<file path="config.mk">
export PLATFORM = ihp-sg13g2
export DESIGN_NAME = if_queue_flat
export DESIGN_NICKNAME = d
export VERILOG_FILES = /design/src/rtl/if_queue_if.sv /design/src/rtl/if_queue.sv /design/src/flat_wrapper.sv
export SDC_FILE = /design/constraint.sdc
export NUM_CORES = 1
export LEC_CHECK = 0
export BUFFER_PORTS_ARGS = -buffer_cell sg13g2_buf_2
export CAP_MARGIN = 20
export CORE_UTILIZATION = 45
export CTS_CLUSTER_DIAMETER = 40
export CTS_CLUSTER_SIZE = 8
export DETAILED_ROUTE_END_ITERATION = 12
export GPL_ROUTABILITY_DRIVEN = 0
export MAX_ROUTING_LAYER = Metal4
export PLACE_DENSITY_LB_ADDON = 0.1
export SETUP_SLACK_MARGIN = 0.2
export SLEW_MARGIN = 20
export SYNTH_ARGS = -nofsm -noshare
export SYNTH_HDL_FRONTEND = slang
export SYNTH_SLANG_ARGS = --single-unit
</file>
<file path="constraint.sdc">
create_clock -name clk -period 1.95 [get_ports clk]
set_input_delay 0.195 -clock clk [delete_from_list [all_inputs] [get_ports clk]]
set_output_delay 0.195 -clock clk [all_outputs]
set_load 0.005 [all_outputs]
</file>
<file path="src/rtl/if_queue_if.sv">
// Valid/ready stream carrying one fetched entry {pc, insn, predicted-taken}.
//   valid  producer has an entry on pc/insn/predt
//   ready  consumer accepts the entry this cycle
//   pc     entry pc
//   insn   entry instruction
//   predt  entry predicted-taken flag
// master: drives the entry (producer side); slave: receives it and drives ready.
interface if_queue_if #(
  parameter int PC_W   = 32,
  parameter int INSN_W = 32
);
  logic              valid;
  logic              ready;
  logic [PC_W-1:0]   pc;
  logic [INSN_W-1:0] insn;
  logic              predt;

  modport master (output valid, pc, insn, predt, input ready);
  modport slave  (input valid, pc, insn, predt, output ready);
endinterface

</file>
<file path="src/rtl/if_queue.sv">
// IF->ID instruction queue: circular FIFO of DEPTH fetched entries.
//   clk     rising-edge clock
//   rst     asynchronous reset, active-high
//   cpu_en  global enable; 0 freezes all queue state and blocks push/pop
//   flush   discard every entry (redirect); overrides cpu_en
//   enq     fetch side stream (slave): in_valid/in_ready/in_pc/in_insn/in_predt
//   deq     decode side stream (master): out_valid/out_ready/out_pc/out_insn/out_predt
//   count   number of occupied entries, 0..DEPTH
module if_queue #(
  parameter  int PC_W   = 32,
  parameter  int INSN_W = 32,
  parameter  int DEPTH  = 4,
  localparam int CNT_W  = $clog2(DEPTH + 1)
) (
  input  logic             clk,
  input  logic             rst,
  input  logic             cpu_en,
  input  logic             flush,
  if_queue_if.slave        enq,
  if_queue_if.master       deq,
  output logic [CNT_W-1:0] count
);

  localparam int PTR_W = $clog2(DEPTH);
  localparam int ENT_W = PC_W + INSN_W + 1;

  logic [ENT_W-1:0] mem [DEPTH];
  logic [PTR_W-1:0] wr_ptr;
  logic [PTR_W-1:0] rd_ptr;
  logic [CNT_W-1:0] cnt;
  logic [ENT_W-1:0] head;
  logic             full;
  logic             not_empty;
  logic             push;
  logic             pop;

  assign full      = (cnt == CNT_W'(DEPTH));
  assign not_empty = (cnt != '0);

  // in_ready uses only registered state and enables, so a full queue refuses
  // a push even when decode pops in the same cycle.
  assign enq.ready = !rst && cpu_en && !full;

  assign push = enq.valid && enq.ready && !flush;
  assign pop  = not_empty && deq.ready && cpu_en && !flush;

  assign head      = mem[rd_ptr];
  assign deq.valid = not_empty;
  assign deq.pc    = not_empty ? head[ENT_W-1 -: PC_W]   : '0;
  assign deq.insn  = not_empty ? head[INSN_W:1]          : '0;
  assign deq.predt = not_empty ? head[0]                 : 1'b0;
  assign count     = cnt;

  // Storage is intentionally not reset; cnt gates visibility of stale data.
  always_ff @(posedge clk) begin
    if (push) begin
      mem[wr_ptr] <= {enq.pc, enq.insn, enq.predt};
    end
  end

  always_ff @(posedge clk or posedge rst) begin
    if (rst) begin
      wr_ptr <= '0;
      rd_ptr <= '0;
      cnt    <= '0;
    end else if (flush) begin
      wr_ptr <= '0;
      rd_ptr <= '0;
      cnt    <= '0;
    end else begin
      if (push) wr_ptr <= wr_ptr + 1'b1;
      if (pop)  rd_ptr <= rd_ptr + 1'b1;
      case ({push, pop})
        2'b10:   cnt <= cnt + 1'b1;
        2'b01:   cnt <= cnt - 1'b1;
        default: cnt <= cnt;
      endcase
    end
  end

endmodule

</file>
<file path="src/flat_wrapper.sv">
// flat-port wrapper written by rule: the top's interface ports become plain ports
module if_queue_flat 
#(
  parameter  int PC_W   = 32,
  parameter  int INSN_W = 32,
  parameter  int DEPTH  = 4,
  localparam int CNT_W  = $clog2(DEPTH + 1)
)
  (clk, rst, cpu_en, flush, count, enq_valid, enq_pc, enq_insn, enq_predt, enq_ready, deq_valid, deq_pc, deq_insn, deq_predt, deq_ready);
  if_queue_if #(.PC_W(PC_W), .INSN_W(INSN_W)) enq_i ();
  if_queue_if #(.PC_W(PC_W), .INSN_W(INSN_W)) deq_i ();
  input  logic clk;
  input  logic rst;
  input  logic cpu_en;
  input  logic flush;
  output logic [CNT_W-1:0] count;
  input wire logic [$bits(enq_i.valid)-1:0] enq_valid;
  input wire logic [$bits(enq_i.pc)-1:0] enq_pc;
  input wire logic [$bits(enq_i.insn)-1:0] enq_insn;
  input wire logic [$bits(enq_i.predt)-1:0] enq_predt;
  output wire logic [$bits(enq_i.ready)-1:0] enq_ready;
  output wire logic [$bits(deq_i.valid)-1:0] deq_valid;
  output wire logic [$bits(deq_i.pc)-1:0] deq_pc;
  output wire logic [$bits(deq_i.insn)-1:0] deq_insn;
  output wire logic [$bits(deq_i.predt)-1:0] deq_predt;
  input wire logic [$bits(deq_i.ready)-1:0] deq_ready;
  assign enq_i.valid = enq_valid;
  assign enq_i.pc = enq_pc;
  assign enq_i.insn = enq_insn;
  assign enq_i.predt = enq_predt;
  assign enq_ready = enq_i.ready;
  assign deq_valid = deq_i.valid;
  assign deq_pc = deq_i.pc;
  assign deq_insn = deq_i.insn;
  assign deq_predt = deq_i.predt;
  assign deq_i.ready = deq_ready;
  if_queue #(.PC_W(PC_W), .INSN_W(INSN_W), .DEPTH(DEPTH)) u_core (.clk(clk), .rst(rst), .cpu_en(cpu_en), .flush(flush), .enq(enq_i), .deq(deq_i), .count(count));
endmodule
</file>
==> results.yml, run 1 <==
setup_path:
  crit_type: "flip-flop to output port"
  crit_start: "u_core.rd_ptr[0]$_DFFE_PP0P_"
  cp_data_arrival_time_ns: 1.37
  end_kind: "output port"
  cp_max_fo: 8
  reg2reg_slack_ns: 0.44
  crit_required_ns: 1.75
  cp-endpoint: "deq_pc[2]"
  r2r-end: "u_core.mem[1][43]$_DFFE_PP_"
  start_kind: "flip-flop"
  rr_startpoint: "u_core.count[1]$_DFFE_PP0P_"
  worstRegToRegCells: 6
routing:
  antenna_left: 0
  drc_errors: 0
  avgRoutedWirePerCell_um: 28.92
  drt-initial-drc-count: 178
  firstDrtPassIters: 4
  routed_wl_um: 37570
  viasPerCell: 5.368
  vias: 6973
grt:
  grt_pass1_vias: 8013
  globalRouteTotalUtil_pct: 10.38
  grt_pass1_wl_um: 57640
  antenna_found_initial: 0
  grt_max_degree: 9
  grt_overflow_total: 0
power_and_ir_drop:
  power_mw: 16.78
  seqPwrFrac_pct: 49.8
  p_leak_nw: 1467
  power_frac_clock_pct: 44.1
  internal_power_mw: 14.10
  p_sw_share_pct: 16.01
  peakVddDrop_uv: 7172
  power_density_nw_per_um2: 584.7
  comb_power_share_pct: 6.1
  p_sw_mw: 2.687
timing:
  fin_crit_ns: 1.565
  drv_fanout: 0
  slew_headroom_pct: 88.20
  fin_crit_sh_pct: 80.26
  worstMarginPinSlew_ns: 0.2959
  hold_viol: 0
  setup_viol: 0
  fin_skew_ns: 0.009544
  fin_tns_setup_ns: 0
  fmax_mhz: 638.9
  slew_violations: 0
  grt_setup_unrepaired: "false"
die:
  rows: 58
  dieArea_um2: 66290
  io_pins: 141
  fp.dieW_um: 257.5
  core-area_um2: 48620
  die_h_um: 257.5
  initial_core_util_pct: 45.81
  tap_cells: 0
clock_tree:
  clk_latency_ns: 0.33
  clk_pin_slew_ns: 0.03
  h-tree-depth: 3
  cts_made_buffers: 63
  ctsRootBufferMaster: "buf_8"
  tritoncts: "done"
  cts.sinks: 267
  clockBufferDepth: 3
  postCtsSetupRepairBufs: 0
synth:
  syn_avg_cell_area_um2: 29.19
  synth_comb_area_leader: "multiplexers"
  synth-xor-area-share_pct: 0.1955
  synth-seq-area-share_pct: 58.73
  syn_inst: 763
  synth-main-ff-cell: "dfrbpq_1"
  synth.area.mux_share_pct: 32.55
  synth_top_cell_area_share_pct: 58.73
  yosys.cell_count.top_type: "dfrbpq_1"
  synth_compound_area_share_pct: 0.3259
  syn_area_um2: 22270
  synth_top_area_cell: "dfrbpq_1"
  ys_top_cells_by_area: "dfrbpq_1 (59%), mux2_1 (21%), mux4_1 (11%)"
  yosys.area_share.simple_pct: 3.829
  ys_ff_latch: 267
  ys_types: 29
  synth_warnings: 1
  synth_commonest_cells: "dfrbpq_1 (267), mux2_1 (263), and2_1 (65), mux4_1 (65), buf_1 (23)"
final_layout:
  final_util_pct: 59.04
  syn_to_final_growth_pct: 28.89
  drive_above_1_share_pct: 21.40
  antennaDiodeCount: 0
  layout.cell_area.non_filler_um2: 28700
  fin_nets: 1327
outcome:
  status: "finished, final reports clean"
placed_design:
  place_area_um2: 25280
  numPortBuffers: 140
  dpl.hpwl_um: 27670
flow_run:
  drv_cap: 0
min_path:
  hp-class: "primary input to flip-flop"
==> state kept, by name, summed over array words and instances (netlist names) <==
| register | flops |
|---|---|
| u_core.mem | 260 |
| u_core.wr_ptr | 2 |
| u_core.rd_ptr | 2 |
| u_core.count | 3 |
==> critical path: stages, from the launching register on <==
cell and delay, ns:
dfrbpq_2 0.26, buf_8 0.13, buf_2 0.21, mux4_1 0.28
and2_1 0.08, buf_2 0.07
==> power groups by stage <==
stage	clock (mW)	sequential (mW)	combinational (mW)
global placement	0	8.41	1.03
finish	7.40	8.35	1.03
global route	7.72	8.40	1.13
detailed placement	0	8.41	1.03
floorplan	0	8.34	0.767
CTS	7.48	8.36	1.04
==> logic make-up (layout without fill, tap and decap cells) <==
kind of cell | count (synthesis) | after routing
DFF | 267 | 267
muxes | 328 | 328
xor gates and xnor gates | 3 | 3
buffers and inverters | 65 | 342
other | 1 | 260
AOI/OAI and AO/OA | 6 | 6
and+or+nand+nor | 93 | 93
==> placed cells by master, fill, tap and decap left out, types with 9 or more instances in the layout <==
cell | netlist | routed
dfrbpq_1 | 267 | 266
inv_4 | 0 | 9
buf_2 | 11 | 166
buf_8 | 12 | 26
mux4_1 | 65 | 65
buf_1 | 23 | 55
buf_16 | 6 | 60
tiehi | 1 | 260
inv_1 | 5 | 14
and2_1 | 65 | 65
inv_2 | 0 | 10
mux2_1 | 263 | 263
nor2_1 | 10 | 10
==> layout make-up <==
type | instances | area, um2
tie | 260 | 1887
timing repair buffer | 229 | 2076
clock inverter | 28 | 219.5
sequential | 267 | 13080
inverter | 5 | 27.22
fill | 2380 | 19910
clock buffer | 80 | 3193
multi-input combinational | 430 | 8219
==> what timing repair did <==
item / 4_1_cts / 5_1_grt
gates resized for setup: 2 / 2
hold buffers: 0 / 0
hold endpoints to repair: 0 / 0
setup endpoints to repair: 2 / 43
==> routing by layer <==
layer / vias to the layer above / wire length [um] / part of all wire (%) / GRT usage, %
Metal1: 3844 / - / - / -
Metal2: 3100 / 20350 / 54 / 18.25
Metal3: 29 / 17000 / 45 / 12.36
Metal4: 0 / 214 / 0.57 / 0
Metal5: - / 0 / 0 / -
==> worst min path at each step <==
stage,startpoint,endpoint,slack (ns),cells after the start
after floorplan,u_core.mem[2][14]$_DFFE_PP_,u_core.mem[2][14]$_DFFE_PP_,0.30,1
after global placement,u_core.mem[2][23]$_DFFE_PP_,u_core.mem[2][23]$_DFFE_PP_,0.31,1
after detailed placement,u_core.mem[0][24]$_DFFE_PP_,u_core.mem[0][24]$_DFFE_PP_,0.31,1
after CTS,enq_pc[7],u_core.mem[2][40]$_DFFE_PP_,0.05,2
after global routing,enq_insn[12],u_core.mem[0][13]$_DFFE_PP_,0.04,2
final,enq_insn[12],u_core.mem[0][13]$_DFFE_PP_,0.08,2
==> per-stage QoR <==
step	std cells	hold slack, ns	setup WS, ns
floorplan	1022	0.2986	0.7304
global placement	1191	0.3081	0.3313
detailed placement	1191	0.3093	0.2902
CTS	1299	0.04735	0.2178
global route	1299	0.04126	0.2715
finish	1299	0.07830	0.3849
Note: power is estimated with default switching activity, not from simulation.
==> run 2, diff against run 1 <==
==> constraint.sdc (replaced) <==
create_clock -name clk -period 1.62 [get_ports clk]
set_input_delay 0.162 -clock clk [delete_from_list [all_inputs] [get_ports clk]]
set_output_delay 0.162 -clock clk [all_outputs]
set_load 0.005 [all_outputs]
==> run 2 against run 1 <==
Effect of this change:
- register-to-register slack worse by 0.13 ns
- sequential power up 21%
- total power up 20%
- worst hold slack lost 0.030 ns
- clock skew shrank 0.0017 ns
- clock power increased by 20%
- core utilization is 1.1 points higher
- first-iteration DRC count increased by 25%
- global-route usage is essentially flat
- combinational power grew 24%
- setup slack got worse by 0.15 ns
- critical endpoint is now deq_insn[8]
- largest power group unchanged
- highest routed layer unchanged
==> results.yml, run 2 (same netlist as run 1, synthesis figures left out) <==
final_layout:
  multiInputGateArea_um2: 8221
  syn_to_final_growth_pct: 31.35
  nFillCells: 2330
  drive_above_1_share_pct: 24.14
  largest_register: "u_core.mem"
  seqCellArea_um2: 13090
  final_cell_mix: "mux2_1 (263), dfrbpq_1 (262), tiehi (260), buf_2 (178), buf_16 (67)"
  fin_nets: 1337
  antennaDiodeCount: 0
  final_common_cell: "mux2_1"
  largest_register_ffs: 260
  final-instance-count-excl-fill: 1309
timing:
  grt_setup_unrepaired: "true"
  slew_violations: 0
  fmax_mhz: 723.9
  drv_fanout: 0
  fin_crit_ns: 1.381
  slew_headroom_pct: 90.38
  hold_viol: 0
  setup_viol: 0
  fin_crit_sh_pct: 85.27
  hold_slack_ns: 0.04873
  worstMarginPinSlew_ns: 0.2412
  fin_skew_ns: 0.007870
  fin_tns_setup_ns: 0
power_and_ir_drop:
  p_leak_nw: 1453
  p_sw_mw: 3.212
  p_sw_share_pct: 15.89
  power_density_nw_per_um2: 691.0
  power_frac_clock_pct: 43.9
  comb_power_share_pct: 6.4
  internal_power_mw: 17.00
  peakVddDrop_uv: 15470
  seqPwrFrac_pct: 49.7
grt:
  antenna_found_initial: 0
  globalRouteTotalUtil_pct: 10.33
  grt_overflow_total: 0
  grt_pass1_wl_um: 57740
  grt_pass1_vias: 8091
  grt_max_degree: 9
flow_run:
  drv_cap: 0
min_path:
  hold_end: "u_core.mem[2][5]$_DFFE_PP_"
  hp-class: "primary input to flip-flop"
  worstHoldStart: "enq_insn[4]"
  holdPathStages: 2
die:
  io_pins: 141
  rows: 58
  core-area_um2: 48620
  fp.dieW_um: 257.5
  die_h_um: 257.5
  dieArea_um2: 66290
  tap_cells: 0
  initial_core_util_pct: 45.81
routing:
  vias: 7066
  firstDrtPassIters: 4
  drc_errors: 0
  routed_wl_um: 37730
  drt-initial-drc-count: 222
  avgRoutedWirePerCell_um: 28.82
  antenna_left: 0
  viasPerCell: 5.398
placed_design:
  dpl.hpwl_um: 28020
  place_inst: 1190
  numPortBuffers: 140
setup_path:
  reg2reg_slack_ns: 0.31
  cp_data_arrival_time_ns: 1.22
  cp_max_fo: 8
  worstRegToRegCells: 6
  end_kind: "output port"
  crit_required_ns: 1.46
  crit_type: "flip-flop to output port"
  r2r-end: "u_core.mem[0][53]$_DFFE_PP_"
  start_kind: "flip-flop"
  rr_startpoint: "u_core.count[2]$_DFFE_PP0P_"
clock_tree:
  clk_latency_ns: 0.33
  clockBufferDepth: 3
  ctsRootBufferMaster: "buf_8"
  tritoncts: "done"
  cts_made_buffers: 63
  clk_pin_slew_ns: 0.02
  cts.sinks: 267
  h-tree-depth: 3
outcome:
  status: "finished, final reports clean"
-- run 2: power groups by stage --
stage	Sequential, mW	Clock, mW	Combinational [mW]
2_1_floorplan	10.0	0	0.923
6_report	10.1	8.88	1.28
4_1_cts	10.1	8.96	1.28
3_5_place_dp	10.1	0	1.24
3_3_place_gp	10.1	0	1.23
5_1_grt	10.1	9.25	1.40
-- run 2: area by class of cell --
class	instances	area share, %
Timing Repair Buffer	239	8.969
Clock inverter	27	0.7133
Sequential cell	267	44.75
Multi-Input combinational cell	430	28.10
Tie cell	260	6.451
Inverter	5	0.09304
Clock buffer	81	10.92
-- run 2: how the worst max path moves through the flow --
stage | start | endpoint | cells past startpoint
detailed placement | rst | u_core.mem[0][54]$_DFFE_PP_ | 7
floorplan | u_core.count[1]$_DFFE_PP0P_ | u_core.mem[0][0]$_DFFE_PP_ | 9
CTS | u_core.rd_ptr[1]$_DFFE_PP0P_ | deq_insn[15] | 5
global route | u_core.rd_ptr[0]$_DFFE_PP0P_ | deq_insn[8] | 6
global placement | rst | u_core.mem[1][19]$_DFFE_PP_ | 7
finish | u_core.rd_ptr[0]$_DFFE_PP0P_ | deq_insn[8] | 6
-- run 2: metal layers --
metal / routed length, um / track usage, % / vias up
Metal3: 17020 / 12.31 / 24
Metal1: - / - / 3880
Metal4: 66 / 0 / 0
Metal2: 20640 / 18.17 / 3162
Metal5: 0 / - / -
-- run 2: critical path, cell delays in order, from the launching register on --
cell and delay (ns):
dfrbpq_2 0.20, buf_16 0.09, buf_16 0.09, buf_1 0.09, mux4_1 0.26, and2_1 0.09, buf_2 0.07
-- run 2: what timing repair did --
item | CTS | global route
resized for setup | 42 | 17
setup buffers | 6 | 5
pin swaps | 1 | 6
hold buffers | 0 | 0
setup endpoints to repair | 81 | 103
-- run 2: metrics by stage --
step / total power [mW] / worst slack (ns) / utilization [%] / cell area [um2]
after floorplan: 10.96 / 0.4300 / - / 24150
after global placement: 11.36 / 0.1590 / 52.10 / 25330
after detailed placement: 11.37 / 0.1462 / 52.10 / 25330
after CTS: 20.30 / 0.1740 / 59.80 / 29070
after global routing: 20.76 / 0.1522 / 60.17 / 29250
final: 20.21 / 0.2386 / 60.17 / 29250
==> run 3, diff against run 2 <==
==> constraint.sdc (replaced) <==
create_clock -name clk -period 1.4 [get_ports clk]
set_input_delay 0.14 -clock clk [delete_from_list [all_inputs] [get_ports clk]]
set_output_delay 0.14 -clock clk [all_outputs]
set_load 0.005 [all_outputs]
==> run 3 against run 2 <==
Effect of this change:
- critical path depth stayed put
- core utilization is 4.3 points higher
- register-to-register slack worse by 0.20 ns
- critical endpoint is now deq_pc[30]
- largest power group unchanged
- first-iteration DRC count is 16% higher
- critical path type unchanged
- wire length is 2.6% higher
- die area stayed put
- global-route usage is 0.31 points higher
- worst hold slack worse by 0.018 ns
==> results.yml, run 3 (same netlist as run 1, synthesis figures left out) <==
placed_design:
  pre_cts_ws_ns: 0.02302
  numPortBuffers: 140
  place_inst: 1197
  place_area_um2: 25600
  dpl.hpwl_um: 28000
power_and_ir_drop:
  peakVddDrop_uv: 11410
  p_sw_share_pct: 15.94
  internal_power_mw: 19.60
  p_leak_nw: 1386
  power_density_nw_per_um2: 744.1
  p_sw_mw: 3.717
  seqPwrFrac_pct: 49.9
  power_frac_clock_pct: 43.3
  comb_power_share_pct: 6.9
grt:
  grt_max_degree: 9
  antenna_found_initial: 0
  grt_pass1_vias: 8293
  grt_overflow_total: 0
  globalRouteTotalUtil_pct: 10.64
  grt_pass1_wl_um: 59590
final_layout:
  seqCellArea_um2: 13090
  antennaDiodeCount: 0
  syn_to_final_growth_pct: 40.71
  largest_register_ffs: 260
  nFillCells: 2193
  final_cell_mix: "mux2_1 (263), dfrbpq_1 (263), tiehi (260), buf_2 (155), buf_16 (96)"
  multiInputGateArea_um2: 8223
  largest_register: "u_core.mem"
  final_util_pct: 64.45
  final-instance-count-excl-fill: 1354
  layout.cell_area.non_filler_um2: 31340
  fin_nets: 1386
  drive_above_1_share_pct: 26.14
timing:
  fmax_mhz: 746.0
  setup_ws_ns: 0.05946
  slew_violations: 0
  fin_crit_ns: 1.341
  fin_skew_ns: 0.01219
  worstMarginPinSlew_ns: 0.2458
  setup_viol: 0
  drv_fanout: 0
  hold_viol: 0
  slew_headroom_pct: 90.20
  fin_crit_sh_pct: 95.75
  fin_tns_setup_ns: 0
  grt_setup_unrepaired: "true"
die:
  core-area_um2: 48620
  io_pins: 141
  fp.dieW_um: 257.5
  initial_core_util_pct: 45.81
  rows: 58
  tap_cells: 0
  die_h_um: 257.5
  dieArea_um2: 66290
setup_path:
  crit_required_ns: 1.26
  crit_type: "flip-flop to output port"
  start_kind: "flip-flop"
  reg2reg_slack_ns: 0.11
  cp_max_fo: 8
  end_kind: "output port"
  cp_data_arrival_time_ns: 1.20
routing:
  firstDrtPassIters: 4
  drt-initial-drc-count: 257
  drc_errors: 0
  route.metal3.wl_um: 17290
  viasPerCell: 5.280
  drt-metal2-wl_um: 21140
  vias: 7149
  routed_wl_um: 38690
  antenna_left: 0
  avgRoutedWirePerCell_um: 28.58
  route.metal4.wl_um: 256
clock_tree:
  cts.sinks: 267
  cts_made_buffers: 63
  clk_latency_ns: 0.33
  ctsRootBufferMaster: "buf_8"
  h-tree-depth: 3
  clockBufferDepth: 3
  tritoncts: "done"
  clk_pin_slew_ns: 0.03
flow_run:
  drv_cap: 0
min_path:
  hp-class: "primary input to flip-flop"
outcome:
  status: "finished, final reports clean"
-- run 3: cell types whose count changed in the layout (fill, tap and decap cells not counted), moves of 4 or more --
cell           change
inv_2              +4
dlygate4sd3_1     +23
buf_8             +30
buf_1             -14
buf_16            +29
buf_2             -23
-- run 3: final timing paths --
check / startpoint / endpoint / cells after the start
worst max register to register: u_core.count[1]$_DFFE_PP0P_ / u_core.mem[2][17]$_DFFE_PP_ / 8
worst min register to register: u_core.mem[0][6]$_DFFE_PP_ / u_core.mem[0][6]$_DFFE_PP_ / 1
worst min-delay path: enq_insn[9] / u_core.mem[1][10]$_DFFE_PP_ / 2
min in group asynchronous: rst / u_core.count[0]$_DFFE_PP0P_ / 2
worst max-delay path: u_core.count[0]$_DFFE_PP0P_ / deq_pc[30] / 6
max in group asynchronous: rst / u_core.count[2]$_DFFE_PP0P_ / 2
-- run 3: per-layer routing --
layer   vias up  GRT usage, %  share of wire [%]
Metal4        0        0.1241               0.66
Metal2     3152         18.22                 55
Metal1     3975             -                  -
Metal5        -             -                  0
Metal3       22         12.98                 45
-- run 3: cell type report --
cell class,instances,share of cell area (%)
inverter,5,0.08685
clock inverter,27,0.6543
multi-input combinational,430,26.24
timing repair buffer,288,15.27
tie,260,6.022
clock buffer,77,9.965
sequential,267,41.76
-- run 3: worst max-delay path, stage by stage (launching register included) --
cell and delay (ns):
dfrbpq_2 0.19, buf_8 0.08, or3_2 0.22, buf_8 0.13, buf_16 0.09, and2_2 0.09
buf_2 0.08
-- run 3: power groups by stage --
stage | combinational [mW] | sequential (mW) | clock (mW)
6_report | 1.60 | 11.6 | 10.1
5_1_grt | 1.74 | 11.7 | 10.5
4_1_cts | 1.57 | 11.6 | 10.2
3_5_place_dp | 1.44 | 11.7 | 0
3_3_place_gp | 1.43 | 11.7 | 0
2_1_floorplan | 1.07 | 11.6 | 0
-- run 3: repair_timing --
| action | CTS | global route |
|---|---|---|
| hold endpoints to repair | 24 | 10 |
| gates resized for setup | 100 | 90 |
| pin swaps | 4 | 6 |
| hold buffers | 15 | 8 |
| setup buffers | 15 | 15 |
| endpoints found under the setup margin | 108 | 314 |
-- run 3: stage by stage --
stage	power [mW]	hold WS, ns
floorplan	12.68	0.2691
global placement	13.14	0.3078
detailed placement	13.16	0.3094
CTS	23.42	0.0003348
global route	23.95	0.0005489
finish	23.32	0.03111
